==> src/rtl/exec_dispatch_pkg.sv <==
// exec_dispatch_pkg
// Shared defaults and record layouts for the execute-dispatch slice.
//   LEN_WORD_DEF / LEN_PREG_DEF : default result and physical-register widths
//   tag_t       : per-unit tag layout {rd_en, pa}
//   wb_entry_t  : write-back entry layout {pa, data}
//   pack_wb_entry / unpack_wb_pa / unpack_wb_data : entry helpers
// The typedefs describe the layout at the default widths; parametrised
// instances use plain vectors with the same bit order.
package exec_dispatch_pkg;

  localparam int LEN_WORD_DEF = 32;
  localparam int LEN_PREG_DEF = 6;

  typedef struct packed {
    logic                    rd_en;
    logic [LEN_PREG_DEF-1:0] pa;
  } tag_t;

  typedef struct packed {
    logic [LEN_PREG_DEF-1:0] pa;
    logic [LEN_WORD_DEF-1:0] data;
  } wb_entry_t;

  function automatic wb_entry_t pack_wb_entry(input logic [LEN_PREG_DEF-1:0] pa,
                                              input logic [LEN_WORD_DEF-1:0] data);
    wb_entry_t e;
    e.pa   = pa;
    e.data = data;
    return e;
  endfunction

  function automatic logic [LEN_PREG_DEF-1:0] unpack_wb_pa(input wb_entry_t e);
    return e.pa;
  endfunction

  function automatic logic [LEN_WORD_DEF-1:0] unpack_wb_data(input wb_entry_t e);
    return e.data;
  endfunction

endpackage

==> src/rtl/exec_dispatch_wb_fifo.sv <==
// wb_fifo
// First-word-fall-through FIFO for write-back entries.
//   clk, rst : clock, synchronous active-high reset
//   push/din : write request and data (ignored when full unless popping)
//   pop      : consume the head (ignored when empty)
//   dout     : head entry, valid while 'valid' is high
//   valid    : FIFO holds at least one entry
//   full     : FIFO holds DEPTH entries
// DEPTH must be a power of two so the pointers wrap naturally.
module wb_fifo #(
  parameter int WIDTH = 38,
  parameter int DEPTH = 4
) (
  input  logic             clk,
  input  logic             rst,
  input  logic             push,
  input  logic [WIDTH-1:0] din,
  input  logic             pop,
  output logic [WIDTH-1:0] dout,
  output logic             valid,
  output logic             full
);

  localparam int AW = $clog2(DEPTH);

  logic [WIDTH-1:0] mem [DEPTH];
  logic [AW-1:0]    rd_ptr;
  logic [AW-1:0]    wr_ptr;
  logic [AW:0]      count;
  logic             do_push;
  logic             do_pop;

  assign valid   = (count != '0);
  assign full    = (count == (AW+1)'(DEPTH));
  assign do_pop  = pop & valid;
  // A push into a full FIFO is legal only when the head leaves in the same cycle.
  assign do_push = push & (~full | do_pop);
  assign dout    = mem[rd_ptr];

  always_ff @(posedge clk) begin
    if (do_push) mem[wr_ptr] <= din;
  end

  always_ff @(posedge clk) begin
    if (rst) begin
      rd_ptr <= '0;
      wr_ptr <= '0;
      count  <= '0;
    end else begin
      if (do_push) wr_ptr <= wr_ptr + AW'(1);
      if (do_pop)  rd_ptr <= rd_ptr + AW'(1);
      case ({do_push, do_pop})
        2'b10:   count <= count + (AW+1)'(1);
        2'b01:   count <= count - (AW+1)'(1);
        default: count <= count;
      endcase
    end
  end

endmodule

==> src/rtl/exec_dispatch.sv <==
// exec_dispatch
// Routes one decoded order per cycle to one of N_UNIT functional-unit slots,
// keeps one order in flight per unit, buffers each completed result in a
// per-unit hold register and drains those through an arbiter into a
// write-back FIFO towards register_manage.
//   clk, rst            : clock, synchronous active-high reset
//   order, unit_sel     : issue request and one-hot target unit
//   rd_en, pa_rd_in     : result-producing flag and destination register
//   accepted, busy_out  : order taken / selected unit not free
//   u_order, u_accepted : per-unit order strobe and accept
//   u_done, u_rd        : per-unit completion pulse and result (slot i at
//                         [i*LEN_WORD +: LEN_WORD])
//   wb_valid, wb_ready  : write-back handshake; wb_pa/wb_data show the head
//   err                 : sticky protocol error
// Handshake: an entry transfers on a cycle where wb_valid & wb_ready; the
// order transfers to unit i on a cycle where u_order[i] & u_accepted[i].
// Optional: EXEC_DISPATCH_RR_ARB_EN selects a round-robin drain arbiter
// instead of fixed lowest-index priority.
module exec_dispatch
  import exec_dispatch_pkg::*;
#(
  parameter int N_UNIT   = 4,
  parameter int LEN_WORD = LEN_WORD_DEF,
  parameter int LEN_PREG = LEN_PREG_DEF,
  parameter int WB_DEPTH = 4
) (
  input  logic                       clk,
  input  logic                       rst,
  input  logic                       order,
  input  logic [N_UNIT-1:0]          unit_sel,
  input  logic                       rd_en,
  input  logic [LEN_PREG-1:0]        pa_rd_in,
  output logic                       accepted,
  output logic                       busy_out,
  output logic [N_UNIT-1:0]          u_order,
  input  logic [N_UNIT-1:0]          u_accepted,
  input  logic [N_UNIT-1:0]          u_done,
  input  logic [N_UNIT*LEN_WORD-1:0] u_rd,
  output logic                       wb_valid,
  input  logic                       wb_ready,
  output logic [LEN_PREG-1:0]        wb_pa,
  output logic [LEN_WORD-1:0]        wb_data,
  output logic                       err
);

  localparam int IDX_W = (N_UNIT > 1) ? $clog2(N_UNIT) : 1;
  localparam int ENT_W = LEN_PREG + LEN_WORD;

  logic [N_UNIT-1:0]   inflight;
  logic [N_UNIT-1:0]   hold_valid;
  // Units whose order was in flight at reset; their late done is not an error.
  logic [N_UNIT-1:0]   stale;
  logic [N_UNIT-1:0]   free;
  logic [N_UNIT-1:0]   take;
  logic [N_UNIT-1:0]   done_ok;
  logic [N_UNIT-1:0]   done_bad;
  logic [N_UNIT-1:0]   grant;
  logic                grant_any;
  logic [IDX_W-1:0]    grant_idx;
  logic [IDX_W-1:0]    arb_start;
  logic                sel_onehot;
  logic                can_push;
  logic                fifo_full;
  logic                wb_pop;
  logic [ENT_W-1:0]    fifo_din;
  logic [ENT_W-1:0]    fifo_dout;

  // Tag layout {rd_en, pa}: bit LEN_PREG is rd_en.
  logic [LEN_PREG:0]   tag       [N_UNIT];
  logic [LEN_PREG-1:0] hold_pa   [N_UNIT];
  logic [LEN_WORD-1:0] hold_data [N_UNIT];

  assign free       = ~inflight & ~hold_valid;
  assign sel_onehot = (unit_sel != '0) && ((unit_sel & (unit_sel - N_UNIT'(1))) == '0);
  assign u_order    = (order && sel_onehot) ? (unit_sel & free) : '0;
  assign take       = u_order & u_accepted;
  assign accepted   = |take;
  assign busy_out   = order & (|(unit_sel & ~free));
  assign done_ok    = u_done & inflight;
  assign done_bad   = u_done & ~inflight & ~stale;

  assign wb_pop     = wb_valid & wb_ready;
  assign can_push   = ~fifo_full | wb_pop;

`ifdef EXEC_DISPATCH_RR_ARB_EN
  logic [IDX_W-1:0] rr_ptr;
  assign arb_start = rr_ptr;

  always_ff @(posedge clk) begin
    if (rst) begin
      rr_ptr <= '0;
    end else if (grant_any) begin
      rr_ptr <= (grant_idx == IDX_W'(N_UNIT-1)) ? '0 : grant_idx + IDX_W'(1);
    end
  end
`else
  assign arb_start = '0;
`endif

  // Scan hold registers starting at arb_start; the first valid one wins.
  always_comb begin : arb
    int idx;
    idx       = 0;
    grant     = '0;
    grant_any = 1'b0;
    grant_idx = '0;
    for (int k = 0; k < N_UNIT; k++) begin
      idx = int'(arb_start) + k;
      if (idx >= N_UNIT) idx = idx - N_UNIT;
      if (!grant_any && can_push && hold_valid[idx]) begin
        grant_any  = 1'b1;
        grant[idx] = 1'b1;
        grant_idx  = IDX_W'(idx);
      end
    end
  end

  assign fifo_din = {hold_pa[grant_idx], hold_data[grant_idx]};

  always_ff @(posedge clk) begin
    if (rst) begin
      inflight   <= '0;
      hold_valid <= '0;
      stale      <= inflight;
      err        <= 1'b0;
      for (int i = 0; i < N_UNIT; i++) begin
        tag[i]       <= '0;
        hold_pa[i]   <= '0;
        hold_data[i] <= '0;
      end
    end else begin
      for (int i = 0; i < N_UNIT; i++) begin
        if (u_done[i] && stale[i] && !inflight[i]) stale[i] <= 1'b0;
        if (take[i]) begin
          inflight[i] <= 1'b1;
          tag[i]      <= {rd_en, pa_rd_in};
          stale[i]    <= 1'b0;
        end else if (done_ok[i]) begin
          inflight[i] <= 1'b0;
          if (tag[i][LEN_PREG]) begin
            hold_valid[i] <= 1'b1;
            hold_pa[i]    <= tag[i][LEN_PREG-1:0];
            hold_data[i]  <= u_rd[i*LEN_WORD +: LEN_WORD];
          end
        end
        // A granted unit has no order in flight, so this never races the set above.
        if (grant[i]) hold_valid[i] <= 1'b0;
      end
      if ((|done_bad) || (order && !sel_onehot)) err <= 1'b1;
    end
  end

  wb_fifo #(
    .WIDTH(ENT_W),
    .DEPTH(WB_DEPTH)
  ) u_wb_fifo (
    .clk  (clk),
    .rst  (rst),
    .push (grant_any),
    .din  (fifo_din),
    .pop  (wb_pop),
    .dout (fifo_dout),
    .valid(wb_valid),
    .full (fifo_full)
  );

  assign {wb_pa, wb_data} = fifo_dout;

endmodule

==> config.mk <==
export PLATFORM = ihp-sg13g2
export DESIGN_NAME = exec_dispatch
export DESIGN_NICKNAME = d
export VERILOG_FILES = /design/src/rtl/exec_dispatch_pkg.sv /design/src/rtl/exec_dispatch_wb_fifo.sv /design/src/rtl/exec_dispatch.sv
export SDC_FILE = /design/constraint.sdc
export NUM_CORES = 1
export LEC_CHECK = 0
export ABC_AREA = 1
export BUFFER_PORTS_ARGS = -buffer_cell sg13g2_buf_2
export CAP_MARGIN = 20
export CELL_PAD_IN_SITES_DETAIL_PLACEMENT = 0
export CELL_PAD_IN_SITES_GLOBAL_PLACEMENT = 2
export CORE_MARGIN = 30
export CORE_UTILIZATION = 38
export DETAILED_ROUTE_END_ITERATION = 10
export PLACE_DENSITY = 0.85
export RECOVER_POWER = 25
export SETUP_SLACK_MARGIN = 0.1
export SLEW_MARGIN = 10
export SYNTH_ARGS = -nofsm -noshare
export SYNTH_HDL_FRONTEND = slang
export SYNTH_HIERARCHICAL = 1
export SYNTH_SLANG_ARGS = --single-unit
==> constraint.sdc <==
create_clock -name clk -period 2 [get_ports clk]
set_input_delay 0.1 -clock clk [delete_from_list [all_inputs] [get_ports clk]]
set_output_delay 0.1 -clock clk [all_outputs]
set_load 0.02 [all_outputs]
==> ihp-sg13g2_excerpts/config.mk <==
# From ihp-sg13g2/config.mk (excerpt)
# The design's config.mk overrides what is set with ?=.
export DONT_USE_CELLS += \
sg13g2_lgcp_1 \
sg13g2_sighold \
sg13g2_slgcp_1 \
sg13g2_dfrbp_2
export IO_PLACER_V ?= Metal2
export IO_PLACER_H ?= Metal3
export MIN_ROUTING_LAYER    ?= Metal2
export MAX_ROUTING_LAYER    ?= Metal5
==> ihp-sg13g2_excerpts/tech.lef <==
# From ihp-sg13g2/lef/sg13g2_tech.lef (excerpt)
LAYER Metal2
  TYPE ROUTING ;
  DIRECTION VERTICAL ;
  PITCH 0.48 ;
  WIDTH 0.20 ;
END Metal2
LAYER Metal3
  TYPE ROUTING ;
  DIRECTION HORIZONTAL ;
  PITCH 0.42 ;
  WIDTH 0.20 ;
END Metal3
LAYER Metal4
  TYPE ROUTING ;
  DIRECTION VERTICAL ;
  PITCH 0.48 ;
  WIDTH 0.20 ;
END Metal4
LAYER Metal5
  TYPE ROUTING ;
  DIRECTION HORIZONTAL ;
  PITCH 0.42 ;
  WIDTH 0.20 ;
END Metal5
# From ihp-sg13g2/lef/sg13g2_stdcell.lef (excerpt)
SITE CoreSite
  CLASS CORE ;
  SIZE 0.48 BY 3.78 ;
END CoreSite
==> ihp-sg13g2_excerpts/setRC.tcl <==
# From ihp-sg13g2/setRC.tcl (excerpt)
# Resistance in kohm and capacitance in pF, per um of wire. Final timing uses extracted values instead.
set_layer_rc -layer Metal2 -resistance 2.53519E-03 -capacitance 1.69121E-04
set_layer_rc -layer Metal3 -resistance 1.54329E-03 -capacitance 1.82832E-04
set_layer_rc -layer Metal4 -resistance 6.31424E-04 -capacitance 1.66454E-04
set_layer_rc -layer Metal5 -resistance 6.84051E-04 -capacitance 8.57431E-05
set_wire_rc -signal -resistance 2.07259E-03 -capacitance 1.73072E-04
set_wire_rc -clock -resistance 2.48603E-03 -capacitance 1.44812E-04
==> ihp-sg13g2_excerpts/cells.lib <==
/* Parts of the Liberty data used for synthesis and timing (excerpt, values as in the source). It
   holds, for a selection of cell families, the type with the most total area after synthesis of the
   first run. It also covers part of the worst setup path after layout of the first run. Delay
   tables are given for some arcs of that path, cut to the rows and columns near its slews and
   loads. Of an arc's conditions, only those that set its delay on the path are kept. The other
   tables are samples, cut to their first index points. Other cells, attributes and tables are
   omitted. */
/* ihp-sg13g2/lib/sg13g2_stdcell_typ_1p20V_25C.lib */
library (sg13g2_stdcell_typ_1p20V_25C) {
  delay_model : table_lookup;
  capacitive_load_unit (1,pf);
  leakage_power_unit : "1pW";
  time_unit : "1ns";
  voltage_unit : "1V";
  nom_temperature : 25;
  nom_voltage : 1.2;
  operating_conditions (sg13g2_stdcell_typ_1p20V_25C) {
    process : 1;
    temperature : 25;
    voltage : 1.2;
  }
  lu_table_template (TIMING_DELAY_7x7ds1) {
    variable_1 : input_net_transition;
    variable_2 : total_output_net_capacitance;
  }
  power_lut_template (passive_POWER_7x1ds1) {
    variable_1 : input_transition_time;
  }
  cell (sg13g2_a21oi_1) {
    area : 9.072;
    cell_leakage_power : 114.477;
    pin (Y) {
      direction : "output";
      function : "!((A1*A2)+B1)";
      timing () {
        related_pin : "B1";
        timing_sense : negative_unate;
        timing_type : combinational;
        when : "(A1 * !A2)";
        cell_rise (TIMING_DELAY_7x7ds1) {
          index_1 ("0.0186, 0.0966");
          index_2 ("0.001, 0.0234, 0.039");
          values ( \
            "0.0442518, 0.177882, 0.26846", \
            "0.0714742, 0.213119, 0.303945" \
          );
        }
      }
    }
    pin (A1) {
      direction : "input";
      capacitance : 0.00301392;
      rise_capacitance : 0.00298592;
      fall_capacitance : 0.00304192;
    }
    pin (A2) {
      direction : "input";
      capacitance : 0.00304949;
      rise_capacitance : 0.00309582;
      fall_capacitance : 0.00300316;
    }
    pin (B1) {
      direction : "input";
      capacitance : 0.00287829;
      rise_capacitance : 0.0029488;
      fall_capacitance : 0.00280779;
    }
  }
  cell (sg13g2_buf_2) {
    area : 9.072;
    pin (X) {
      direction : "output";
      function : "A";
      timing () {
        related_pin : "A";
        timing_sense : positive_unate;
        timing_type : combinational;
        cell_rise (TIMING_DELAY_7x7ds1) {
          index_1 ("0.0186, 0.0966, 0.174, 0.3294");
          index_2 ("0.0468, 0.078");
          values ( \
            "0.126202, 0.169967", \
            "0.164723, 0.20844", \
            "0.190429, 0.234213", \
            "0.229717, 0.272788" \
          );
        }
      }
    }
    pin (A) {
      direction : "input";
      capacitance : 0.00261926;
      rise_capacitance : 0.002663;
      fall_capacitance : 0.00257552;
    }
  }
  cell (sg13g2_dfrbpq_1) {
    area : 48.9888;
    cell_leakage_power : 510.516;
    pin (Q) {
      direction : "output";
      function : "IQ";
      timing () {
        related_pin : "CLK";
        timing_sense : non_unate;
        timing_type : rising_edge;
        cell_rise (TIMING_DELAY_7x7ds1) {
          index_1 ("0.0186, 0.0966, 0.174");
          index_2 ("0.001, 0.0234");
          values ( \
            "0.156312, 0.221556", \
            "0.193883, 0.259702", \
            "0.219552, 0.28525" \
          );
        }
      }
    }
    pin (CLK) {
      direction : "input";
      capacitance : 0.00276968;
      rise_capacitance : 0.00296935;
      fall_capacitance : 0.00253673;
      internal_power () {
        rise_power (passive_POWER_7x1ds1) {
          index_1 ("0.0186, 0.0966, 0.174");
          values ( \
            "0.0110468, 0.0106605, 0.0106869" \
          );
        }
      }
    }
    pin (D) {
      direction : "input";
      capacitance : 0.00141962;
      rise_capacitance : 0.00140953;
      fall_capacitance : 0.00142972;
    }
    pin (RESET_B) {
      direction : "input";
      capacitance : 0.00508666;
      rise_capacitance : 0.00509659;
      fall_capacitance : 0.00507838;
    }
    ff (IQ,IQN) {
      clear : "RESET_B'";
      clocked_on : "CLK";
      next_state : "D";
    }
  }
  cell (sg13g2_inv_1) {
    area : 5.4432;
    cell_leakage_power : 63.0032;
    pin (Y) {
      direction : "output";
      function : "!(A)";
    }
    pin (A) {
      direction : "input";
      capacitance : 0.00286745;
      rise_capacitance : 0.0029192;
      fall_capacitance : 0.00281571;
    }
  }
  cell (sg13g2_nand2_1) {
    area : 7.2576;
    cell_leakage_power : 81.2456;
    pin (Y) {
      direction : "output";
      function : "!(A*B)";
    }
    pin (A) {
      direction : "input";
      capacitance : 0.00288593;
      rise_capacitance : 0.00292764;
      fall_capacitance : 0.00284422;
    }
    pin (B) {
      direction : "input";
      capacitance : 0.00297812;
      rise_capacitance : 0.00309603;
      fall_capacitance : 0.0028602;
    }
  }
  cell (sg13g2_nand3_1) {
    area : 9.072;
    pin (Y) {
      direction : "output";
      function : "!(A*B*C)";
      timing () {
        related_pin : "A";
        timing_sense : negative_unate;
        timing_type : combinational;
        cell_fall (TIMING_DELAY_7x7ds1) {
          index_1 ("0.0186, 0.0966, 0.174");
          index_2 ("0.001, 0.0234, 0.039");
          values ( \
            "0.0439296, 0.180243, 0.273306", \
            "0.0694206, 0.217081, 0.310674", \
            "0.0856332, 0.252329, 0.347774" \
          );
        }
      }
    }
    pin (A) {
      direction : "input";
      capacitance : 0.00287977;
      rise_capacitance : 0.00291574;
      fall_capacitance : 0.0028438;
    }
    pin (B) {
      direction : "input";
      capacitance : 0.00300949;
      rise_capacitance : 0.00311491;
      fall_capacitance : 0.00290407;
    }
    pin (C) {
      direction : "input";
      capacitance : 0.00297917;
      rise_capacitance : 0.00310025;
      fall_capacitance : 0.00285809;
    }
  }
  cell (sg13g2_nor3_2) {
    area : 16.3296;
    pin (Y) {
      direction : "output";
      function : "!(A+B+C)";
      timing () {
        related_pin : "C";
        timing_sense : negative_unate;
        timing_type : combinational;
        cell_rise (TIMING_DELAY_7x7ds1) {
          index_1 ("0.0186, 0.0966, 0.174");
          index_2 ("0.001, 0.0468");
          values ( \
            "0.0462979, 0.253526", \
            "0.0695274, 0.282839", \
            "0.0837911, 0.313448" \
          );
        }
      }
    }
    pin (A) {
      direction : "input";
      capacitance : 0.00575969;
      rise_capacitance : 0.00569391;
      fall_capacitance : 0.00582547;
    }
    pin (B) {
      direction : "input";
      capacitance : 0.0057518;
      rise_capacitance : 0.00575015;
      fall_capacitance : 0.00575344;
    }
    pin (C) {
      direction : "input";
      capacitance : 0.00557185;
      rise_capacitance : 0.00574315;
      fall_capacitance : 0.00540054;
    }
  }
  cell (sg13g2_o21ai_1) {
    area : 9.072;
    cell_leakage_power : 126.64;
    pin (Y) {
      direction : "output";
      function : "!((A1+A2)*B1)";
    }
    pin (A1) {
      direction : "input";
      capacitance : 0.00337155;
      rise_capacitance : 0.00346418;
      fall_capacitance : 0.00327892;
    }
    pin (A2) {
      direction : "input";
      capacitance : 0.0033406;
      rise_capacitance : 0.00352754;
      fall_capacitance : 0.00315366;
    }
    pin (B1) {
      direction : "input";
      capacitance : 0.00320963;
      rise_capacitance : 0.00329962;
      fall_capacitance : 0.00311964;
    }
  }
}
* Cells and area after synthesis of the first run, for the excerpt's cell types
** Instances and area
- dfrbpq_1 :: number 354, area 17342.0 sq um
- nand2_1 :: number 497, area 3607.0 sq um
- o21ai_1 :: number 264, area 2395.0 sq um
- a21oi_1 :: number 160, area 1451.5 sq um
- inv_1 :: number 234, area 1273.7 sq um
- nand3_1 :: number 106, area 961.6 sq um
- buf_2 :: number 29, area 263.1 sq um
- nor3_2 :: number 1, area 16.3 sq um
- other types (16) :: number 333, area 3282.4 sq um
- total :: number 1978, area 30592.7 sq um

* Slew, load and delay along the final worst setup path of the first run
With extracted wires. A load is pins plus wire; the timer also models wire resistance, so a delay can differ from the table's value at that load.
** Start of the path
- Kind :: register to register
- Launch clock arrival :: 0.2688 ns
** Arcs
- dfrbpq_1 :: timing arc CLK -> Q, edge in and out rise -> rise, input wire delay 0.0000 ns, input transition 0.0236 ns, load capacitance 0.0211 pF, cell delay 0.2173 ns, arrival at the output 0.4861 ns
- nor2_2 :: timing arc A -> Y, edge in and out rise -> fall, input wire delay 0.0001 ns, input transition 0.0930 ns, load capacitance 0.0194 pF, cell delay 0.0824 ns, arrival at the output 0.5686 ns
- nand2_2 :: timing arc A -> Y, edge in and out fall -> rise, input wire delay 0.0003 ns, input transition 0.0548 ns, load capacitance 0.0149 pF, cell delay 0.0525 ns, arrival at the output 0.6214 ns
- nand2_1 :: timing arc A -> Y, edge in and out rise -> fall, input wire delay 0.0002 ns, input transition 0.0497 ns, load capacitance 0.0103 pF, cell delay 0.0812 ns, arrival at the output 0.7028 ns
- nand2_2 :: timing arc A -> Y, edge in and out fall -> rise, input wire delay 0.0001 ns, input transition 0.0722 ns, load capacitance 0.0198 pF, cell delay 0.0671 ns, arrival at the output 0.7700 ns
- nand3_1 :: timing arc A -> Y, edge in and out rise -> fall, input wire delay 0.0003 ns, input transition 0.0574 ns, load capacitance 0.0141 pF, cell delay 0.1397 ns, arrival at the output 0.9099 ns
- a21oi_2 :: timing arc B1 -> Y, edge in and out fall -> rise, input wire delay 0.0001 ns, input transition 0.1434 ns, load capacitance 0.0074 pF, cell delay 0.0973 ns, arrival at the output 1.0074 ns
- nand2b_2 :: timing arc A_N -> Y, edge in and out rise -> rise, input wire delay 0.0000 ns, input transition 0.0748 ns, load capacitance 0.0228 pF, cell delay 0.1288 ns, arrival at the output 1.1362 ns
- nand2_2 :: timing arc A -> Y, edge in and out rise -> fall, input wire delay 0.0004 ns, input transition 0.0622 ns, load capacitance 0.0326 pF, cell delay 0.1162 ns, arrival at the output 1.2529 ns
- buf_1 :: timing arc A -> X, edge in and out fall -> fall, input wire delay 0.0010 ns, input transition 0.1115 ns, load capacitance 0.0060 pF, cell delay 0.1020 ns, arrival at the output 1.3558 ns
- nor3_2 :: timing arc C -> Y, edge in and out fall -> rise, input wire delay 0.0000 ns, input transition 0.0306 ns, load capacitance 0.0148 pF, cell delay 0.1126 ns, arrival at the output 1.4685 ns
- buf_2 :: timing arc A -> X, edge in and out rise -> rise, input wire delay 0.0002 ns, input transition 0.1275 ns, load capacitance 0.0526 pF, cell delay 0.1821 ns, arrival at the output 1.6508 ns
- buf_1 :: timing arc A -> X, edge in and out rise -> rise, input wire delay 0.0013 ns, input transition 0.1139 ns, load capacitance 0.0284 pF, cell delay 0.1679 ns, arrival at the output 1.8200 ns
- nor2_1 :: timing arc B -> Y, edge in and out rise -> fall, input wire delay 0.0002 ns, input transition 0.1220 ns, load capacitance 0.0044 pF, cell delay 0.0599 ns, arrival at the output 1.8801 ns
- a21oi_1 :: timing arc B1 -> Y, edge in and out fall -> rise, input wire delay 0.0000 ns, input transition 0.0394 ns, load capacitance 0.0029 pF, cell delay 0.0630 ns, arrival at the output 1.9431 ns
** At the end point
- Data arrival time :: 1.9431 ns
- Data required time :: 2.1450 ns
- Slack :: 0.2019 ns

==> impl_metrics.prom, run 1 <==
# TYPE chip_impl_metric gauge
chip_impl_info{name="status",value="completed"} 1
chip_impl_metric{name="number_of_levels_the_h_tree_was_split_into",unit=""} 3
chip_impl_metric{name="cts_max_path_buffers",unit=""} 3
chip_impl_metric{name="cap_viol_max_count",unit=""} 0
chip_impl_metric{name="worst-slew-pin-transition",unit="ps"} 423
chip_impl_metric{name="clk_pin_slew_worst_paths",unit="ps"} 30
chip_impl_metric{name="detailroute.via_count",unit=""} 14900
chip_impl_metric{name="initial_utilization",unit="%"} 38.1
chip_impl_metric{name="nWellTaps",unit=""} 0
chip_impl_metric{name="internal-power",unit="mW"} 14.5
chip_impl_metric{name="first_global_vias",unit=""} 15700
chip_impl_metric{name="die_area",unit="µm²"} 118000
chip_impl_metric{name="floorplan.io_pins",unit=""} 197
chip_impl_metric{name="post_synth_instance_area",unit="µm²"} 30600
chip_impl_metric{name="clock_sinks",unit=""} 354
chip_impl_metric{name="required",unit="ps"} 2150
chip_impl_metric{name="final_antenna_net_count",unit=""} 0
chip_impl_metric{name="gr-total-overflow",unit=""} 0
chip_impl_metric{name="antenna_found_initial",unit=""} 0
chip_impl_metric{name="finalWeightedCongestion",unit=""} 0.515
chip_impl_metric{name="grt_use_total",unit="%"} 8.21
chip_impl_metric{name="cts_made_buffers",unit=""} 54
chip_impl_metric{name="clk_latency",unit="ps"} 270
chip_impl_metric{name="switching_power",unit="mW"} 2.69
chip_impl_metric{name="drcViolationCount",unit=""} 0
chip_impl_metric{name="insertedDiodeCount",unit=""} 0
chip_impl_metric{name="drt_pass_1_iters",unit=""} 4
chip_impl_metric{name="design.final.nets",unit=""} 2940
chip_impl_info{name="timing.setup.critical_path_class",value="flip-flop to flip-flop"} 1
chip_impl_metric{name="synthesis.instances",unit=""} 1978
chip_impl_metric{name="power_density",unit="nW/µm²"} 428
chip_impl_metric{name="ys_ff_latch",unit=""} 354
chip_impl_metric{name="detailed_place_hpwl",unit="µm"} 60300
chip_impl_metric{name="timing.final.hold_violations",unit=""} 0
chip_impl_metric{name="power",unit="mW"} 17.2
chip_impl_metric{name="clock.fmax",unit="GHz"} 0.556
chip_impl_metric{name="area_delta_synth_final",unit="%"} 31.1
chip_impl_metric{name="grt_first_pass_wirelength",unit="µm"} 112000
chip_impl_metric{name="number_of_max_fanout_violations_in_the_final_report",unit=""} 0
chip_impl_metric{name="synth_warnings",unit=""} 4
chip_impl_metric{name="placementRows",unit=""} 75
chip_impl_metric{name="skew",unit="ps"} 5.41
chip_impl_metric{name="critical_path.max_fanout",unit=""} 8
chip_impl_metric{name="layout.core_utilization",unit="%"} 49.9
chip_impl_metric{name="summed_negative_setup_slack_over_all_endpoints",unit="ps"} 0
chip_impl_metric{name="synth_sequential_area_ratio",unit="%"} 56.7
chip_impl_metric{name="power_leakage",unit="nW"} 2720
chip_impl_metric{name="synthesis.area_per_instance",unit="µm²"} 15.5
chip_impl_metric{name="timing.final.max_slew_violations",unit=""} 0
chip_impl_metric{name="post_drt_wl_per_cell",unit="µm"} 26.9
chip_impl_metric{name="grt_start_max_net_pins",unit=""} 9
chip_impl_metric{name="die_height",unit="µm"} 344
chip_impl_metric{name="drt-vias-per-instance",unit=""} 5.34
chip_impl_metric{name="yosys.cell_types.count",unit=""} 24
chip_impl_info{name="startpoint_type",value="flip-flop"} 1
chip_impl_info{name="grt_setup_unrepaired",value="true"} 1
chip_impl_metric{name="final_layout_size_suffix_gt1_share",unit="%"} 12.3
chip_impl_metric{name="sequential_share_of_power",unit="%"} 57.8
chip_impl_metric{name="i_o_buffers",unit=""} 196
chip_impl_metric{name="vdd_ir_max",unit="mV"} 25.9
chip_impl_metric{name="die_w",unit="µm"} 344
chip_impl_metric{name="comb_power_share",unit="%"} 5.1
chip_impl_metric{name="setup_viol_count_final",unit=""} 0
chip_impl_metric{name="power.switching_fraction",unit="%"} 15.7
chip_impl_metric{name="finalCriticalPeriod",unit="ps"} 1800
chip_impl_metric{name="drt_wl_total",unit="µm"} 75100
chip_impl_metric{name="cp_data_arrival_time",unit="ps"} 1940
chip_impl_info{name="clockRootBuffer",value="sg13g2_buf_16"} 1
chip_impl_metric{name="drt_iter0_drc",unit=""} 747
chip_impl_info{name="worst_hold_path_type",value="input port to flip-flop"} 1
chip_impl_metric{name="design.core.area",unit="µm²"} 80300
chip_impl_info{name="setup.worst_path.end_class",value="flip-flop"} 1
chip_impl_metric{name="timing.max_slew.rel_slack",unit="%"} 83.1
chip_impl_metric{name="min_period_over_period",unit="%"} 89.9
chip_impl_info{name="clock_tree_from_tritoncts",value="done"} 1
chip_impl_metric{name="power_frac_clock",unit="%"} 37.1
[cell type report]
class | count | area [µm²]
fillers | 4767 | 40200
repair buffers | 541 | 5580
tie cells | 354 | 2570
inverters | 234 | 1310
flip-flops and latches | 354 | 17300
multi-input cells | 1250 | 10700
clock buffers | 58 | 2630
[timing repair]
| action | CTS | global route |
|---|---|---|
| setup buffers | 2 | 7 |
| hold buffers | 122 | 0 |
| pin swaps | 0 | 4 |
| endpoints found under the hold margin | 122 | 0 |
| endpoints found under the setup margin | 7 | 153 |
| gates resized for setup | 2 | 59 |
[per-layer routing]
layer   global-route usage (%)  wire length, µm  vias up
Metal1                       -                -     8013
Metal2                    20.1            39800     6610
Metal3                    13.3            33400      283
Metal4                  0.0540             1880        2
Metal5                       0               28        -
[registers in the layout (all words and copies together), names as in the netlist, named ones only]
| signal | count |
|---|---|
| u_wb_fifo/mem | 152 |
| hold_data | 128 |
| tag | 28 |
| hold_pa | 24 |
| hold_valid | 4 |
| inflight | 4 |
| stale | 4 |
| u_wb_fifo/count | 3 |
| u_wb_fifo/rd_ptr | 2 |
| u_wb_fifo/wr_ptr | 2 |
| err | 1 |
[power by group through the flow]
| stage | Combinational [mW] | Clock [mW] | Sequential, mW |
|---|---|---|---|
| 2_1_floorplan | 0.376 | 0 | 9.98 |
| 3_3_place_gp | 0.723 | 0 | 10.0 |
| 3_5_place_dp | 0.732 | 0 | 10.0 |
| 4_1_cts | 0.885 | 6.44 | 9.92 |
| 5_1_grt | 0.970 | 6.70 | 9.93 |
| 6_report | 0.868 | 6.37 | 9.92 |
[worst max-delay path, cell delays in order, from the launching register on]
cell             delay [ps]
sg13g2_dfrbpq_1         220
sg13g2_nor2_2            80
sg13g2_nand2_2           50
sg13g2_nand2_1           80
sg13g2_nand2_2           70
sg13g2_nand3_1          140
sg13g2_a21oi_2          100
sg13g2_nand2b_2         130
sg13g2_nand2_2          120
sg13g2_buf_1            100
sg13g2_nor3_2           110
sg13g2_buf_2            180
sg13g2_buf_1            170
sg13g2_nor2_1            60
sg13g2_a21oi_1           60
[worst paths after layout]
check,slack [ps],end,start,depth (start not counted)
max reg2reg,200,u_wb_fifo/mem[3][0],u_wb_fifo/count[1],14
max,200,u_wb_fifo/mem[3][0],u_wb_fifo/count[1],14
min reg2reg,290,u_wb_fifo/mem[0][12],u_wb_fifo/mem[0][12],2
min,40,hold_data[1][25],u_rd[57],3
[cell usage in the layout (no fill, tap or decap), drive strengths merged]
cell         count
nand3          106
dfrbpq         354
o21ai          264
a22oi           44
a21oi          160
or2              1
nor3            17
tiehi          354
xor2             1
buf            477
dlygate4sd3    122
nor4             1
inv            234
nor2b            2
nand2b           3
a221oi          40
nand2          503
nand4            6
nor2           102
[logic make-up (layout without fill, tap and decap cells)]
kind of cell / after synthesis / count (layout) / synth area share, %
other cells: 2 / 354 / 0.0474
buf+inv: 372 / 833 / 8.62
compound gates: 508 / 508 / 16.0
simple gates: 741 / 741 / 18.6
xor+xnor: 1 / 1 / 0.0474
flops: 354 / 354 / 56.7
[through the flow]
| step | setup WS, ps | instances | hold WS, ps | area (µm²) |
|---|---|---|---|---|
| after detailed placement | 97.1 | 2602 | 269 | 35300 |
| final | 202 | 2791 | 35.4 | 40100 |
| after CTS | 103 | 2784 | 1.35 | 39900 |
| after global placement | 167 | 2602 | 267 | 35300 |
| after global routing | 36.5 | 2791 | 1.53 | 40100 |
| after floorplan | 201 | 2330 | 199 | 33100 |
[synth_stat cells]
cell / instances / area, µm²
sg13g2_nand2_1: 497 / 3610
sg13g2_dfrbpq_1: 354 / 17300
sg13g2_o21ai_1: 264 / 2400
sg13g2_inv_1: 234 / 1270
sg13g2_a21oi_1: 160 / 1450
sg13g2_nand3_1: 106 / 962
sg13g2_nor2_1: 98 / 711
sg13g2_buf_1: 79 / 573
sg13g2_a22oi_1: 44 / 477
sg13g2_a221oi_1: 40 / 581
sg13g2_buf_2: 29 / 263
sg13g2_buf_4: 20 / 290
sg13g2_nor3_1: 16 / 145
sg13g2_buf_8: 10 / 236
sg13g2_nand2_2: 6 / 65.3
sg13g2_nand4_1: 6 / 65.3
sg13g2_nor2_2: 4 / 43.5
sg13g2_nand2b_1: 3 / 27.2
sg13g2_nor2b_1: 2 / 18.1
sg13g2_tiehi: 2 / 14.5
sg13g2_nor3_2: 1 / 16.3
sg13g2_nor4_1: 1 / 10.9
sg13g2_or2_1: 1 / 9.07
sg13g2_xor2_1: 1 / 14.5
Power figures use the tool's default switching activity.
==> run 2, diff against run 1 <==
Settings changed: REMOVE_ABC_BUFFERS set to 1.
==> run 2 against run 1 <==
Design area increased by 1.3%. Sequential power about the same. Global-route usage is 0.29 points higher. Total power increased by 0.35%. Cell count increased by 1.1%. Die area did not move. First-iteration DRC count shrank 7.4%. Clock-buffer cell count unchanged. Critical endpoint is now u_wb_fifo/mem[1][17]. Largest cell class unchanged. Highest routed layer unchanged.
==> impl_metrics.prom, run 2 (synthesis gave the netlist of run 1 again) <==
# TYPE chip_impl_metric gauge
chip_impl_metric{name="summed_negative_setup_slack_over_all_endpoints",unit="ps"} 0
chip_impl_metric{name="clock.fmax",unit="GHz"} 0.553
chip_impl_metric{name="switching_power",unit="mW"} 2.74
chip_impl_metric{name="clock_sinks",unit=""} 354
chip_impl_metric{name="internal-power",unit="mW"} 14.5
chip_impl_metric{name="die_w",unit="µm"} 344
chip_impl_metric{name="insertedDiodeCount",unit=""} 0
chip_impl_metric{name="sequential_share_of_power",unit="%"} 57.6
chip_impl_info{name="clockRootBuffer",value="sg13g2_buf_16"} 1
chip_impl_info{name="setup.worst_path.end_class",value="flip-flop"} 1
chip_impl_metric{name="metal2Wirelength",unit="µm"} 41100
chip_impl_metric{name="routed_wire_length_on_metal4",unit="µm"} 1070
chip_impl_metric{name="final_critical_path_setup_slack",unit="ps"} 192
chip_impl_metric{name="placementRows",unit=""} 75
chip_impl_metric{name="i_o_buffers",unit=""} 196
chip_impl_info{name="timing.setup.critical_path_class",value="flip-flop to flip-flop"} 1
chip_impl_metric{name="area_delta_synth_final",unit="%"} 32.7
chip_impl_info{name="top_register",value="u_wb_fifo/mem"} 1
chip_impl_metric{name="min_period_over_period",unit="%"} 90.4
chip_impl_metric{name="initial_utilization",unit="%"} 38.1
chip_impl_metric{name="routed_metal3_length",unit="µm"} 35300
chip_impl_metric{name="dpl_worst_slack",unit="ps"} -18.1
chip_impl_metric{name="design.final.nets",unit=""} 2972
chip_impl_metric{name="die_height",unit="µm"} 344
chip_impl_info{name="startpoint_type",value="flip-flop"} 1
chip_impl_metric{name="timing.final.hold_violations",unit=""} 0
chip_impl_metric{name="power_frac_clock",unit="%"} 37.1
chip_impl_metric{name="final_cell_count_no_fill",unit=""} 2823
chip_impl_metric{name="drt_pass_1_iters",unit=""} 5
chip_impl_metric{name="cts_made_buffers",unit=""} 54
chip_impl_metric{name="comb_power_share",unit="%"} 5.2
chip_impl_metric{name="power_density",unit="nW/µm²"} 424
chip_impl_metric{name="drcViolationCount",unit=""} 0
chip_impl_metric{name="number_of_max_fanout_violations_in_the_final_report",unit=""} 0
chip_impl_metric{name="finalWeightedCongestion",unit=""} 0.528
chip_impl_metric{name="setup_viol_count_final",unit=""} 0
chip_impl_info{name="top_delay_family_on_crit_path",value="simple AND/OR/NAND/NOR gates"} 1
chip_impl_metric{name="die_area",unit="µm²"} 118000
chip_impl_metric{name="worst-slew-pin-transition",unit="ps"} 462
chip_impl_metric{name="cap_viol_max_count",unit=""} 0
chip_impl_metric{name="filler_cell_count",unit=""} 4728
chip_impl_metric{name="floorplan.io_pins",unit=""} 197
chip_impl_metric{name="gr-total-overflow",unit=""} 0
chip_impl_metric{name="cpPeakStageDelay",unit="ps"} 200
chip_impl_metric{name="drt_iter0_drc",unit=""} 692
chip_impl_metric{name="timing.critical_path.buf_inv",unit=""} 5
chip_impl_metric{name="power.switching_fraction",unit="%"} 15.9
chip_impl_info{name="clock_tree_from_tritoncts",value="done"} 1
chip_impl_metric{name="drt_wl_total",unit="µm"} 77500
chip_impl_metric{name="grt_start_max_net_pins",unit=""} 9
chip_impl_metric{name="post_drt_wl_per_cell",unit="µm"} 27.5
chip_impl_metric{name="required",unit="ps"} 2150
chip_impl_metric{name="cts_max_path_buffers",unit=""} 3
chip_impl_info{name="layout.cells.most_common",value="sg13g2_nand2_1"} 1
chip_impl_metric{name="vdd_ir_max",unit="mV"} 12.7
chip_impl_info{name="reg.largest.list",value="u_wb_fifo/mem: 152 flops, hold_data: 128 flops, tag: 28 flops"} 1
chip_impl_info{name="grt_setup_unrepaired",value="true"} 1
chip_impl_info{name="mostFrequentLayoutCells",value="sg13g2_nand2_1, sg13g2_tiehi, sg13g2_dfrbpq_1"} 1
chip_impl_metric{name="number_of_levels_the_h_tree_was_split_into",unit=""} 3
chip_impl_info{name="status",value="completed"} 1
chip_impl_info{name="cp_cell_sequence",value="nor2_2 -> nand2_1 -> buf_1 -> nand2_2 -> nand2_2 -> nand3_1 -> a21oi_2 -> nand2b_2 -> nand2_2 -> buf_2 -> nor2_2 -> nand2_2 -> buf_4 -> buf_4 -> buf_1 -> o21ai_1"} 1
chip_impl_info{name="highest_layer",value="Metal5"} 1
chip_impl_metric{name="drt-vias-per-instance",unit=""} 5.38
chip_impl_metric{name="cp_data_arrival_time",unit="ps"} 1960
chip_impl_metric{name="final_layout_size_suffix_gt1_share",unit="%"} 12.7
chip_impl_metric{name="detailroute.via_count",unit=""} 15200
chip_impl_metric{name="critical_path.max_fanout",unit=""} 8
chip_impl_metric{name="skew",unit="ps"} 6.51
chip_impl_metric{name="final_antenna_net_count",unit=""} 0
chip_impl_metric{name="clk_latency",unit="ps"} 280
chip_impl_metric{name="grt_use_total",unit="%"} 8.50
chip_impl_metric{name="timing.max_slew.rel_slack",unit="%"} 81.6
chip_impl_metric{name="timing.final.max_slew_violations",unit=""} 0
chip_impl_info{name="crit_path_frequent_cell",value="sg13g2_nand2_2"} 1
chip_impl_info{name="timing.critical_path.slowest_stage_cell",value="sg13g2_dfrbpq_2"} 1
chip_impl_metric{name="antenna_found_initial",unit=""} 0
chip_impl_metric{name="largest_register_ff_count",unit=""} 152
chip_impl_metric{name="power_leakage",unit="nW"} 2700
chip_impl_metric{name="design.core.area",unit="µm²"} 80300
chip_impl_metric{name="placedCellCount",unit=""} 2611
chip_impl_metric{name="nWellTaps",unit=""} 0
chip_impl_metric{name="grt_first_pass_wirelength",unit="µm"} 116000
chip_impl_info{name="worst_hold_path_type",value="input port to flip-flop"} 1
chip_impl_metric{name="first_global_vias",unit=""} 16100
chip_impl_metric{name="finalCriticalPeriod",unit="ps"} 1810
chip_impl_metric{name="detailed_place_hpwl",unit="µm"} 60200
chip_impl_metric{name="detailed_place.area",unit="µm²"} 35500
chip_impl_metric{name="finish.instance_area",unit="µm²"} 40600
chip_impl_metric{name="clk_pin_slew_worst_paths",unit="ps"} 30
## run 2: changes by cell type in the layout (fill, tap and decap cells not counted), sizes merged
cell / delta
buf: +26
dlygate4sd3: +6
## run 2: worst paths after layout
path / end / depth (start not counted) / startpoint / slack (ps)
setup / recovery: u_wb_fifo/mem[1][17] / 16 / u_wb_fifo/count[1] / 190
hold / removal: tag[3][5] / 3 / pa_rd_in[5] / 60
hold reg to reg: hold_pa[1][1] / 2 / tag[1][1] / 280
setup reg to reg: u_wb_fifo/mem[1][17] / 16 / u_wb_fifo/count[1] / 190
## run 2: worst min-delay path: stages
cell,delay (ps)
sg13g2_buf_2,60
sg13g2_inv_1,80
sg13g2_o21ai_1,70
## run 2: per-layer routing
layer | vias to the layer above | global-route usage (%)
Metal1 | 8079 | -
Metal2 | 6906 | 20.3
Metal3 | 188 | 14.2
Metal4 | 2 | 0.0432
Metal5 | - | 0
## run 2: per-stage QoR
step | util [%] | power (mW) | hold WS [ps]
floorplan | - | 10.3 | 153
global placement | 44.2 | 10.7 | 266
detailed placement | 44.2 | 10.8 | 269
CTS | 50.2 | 17.3 | 18.9
global route | 50.6 | 17.7 | 10.9
finish | 50.6 | 17.2 | 64.6
## run 2: area by class of cell
cell class | instances | area, µm² | area share (%)
clock buffer | 58 | 2630 | 6.48
sequential | 354 | 17300 | 42.7
timing repair buffer | 573 | 6130 | 15.1
tie | 354 | 2570 | 6.33
multi-input combinational | 1250 | 10600 | 26.2
inverter | 234 | 1290 | 3.17
## run 2: repair_timing
| item | in CTS | in global routing |
|---|---|---|
| endpoints found under the setup margin | 121 | 165 |
| setup buffers | 6 | 20 |
| hold endpoints to repair | 129 | 0 |
| hold buffers | 128 | 0 |
| pin swaps | 2 | 4 |
| resized for setup | 5 | 57 |
## run 2: power groups by stage
| stage | clock, mW | combinational [mW] | sequential [mW] |
|---|---|---|---|
| global placement | 0 | 0.744 | 10.0 |
| detailed placement | 0 | 0.753 | 10.0 |
| global route | 6.72 | 1.00 | 9.93 |
| finish | 6.39 | 0.899 | 9.92 |
| CTS | 6.47 | 0.913 | 9.92 |
| floorplan | 0 | 0.363 | 9.98 |
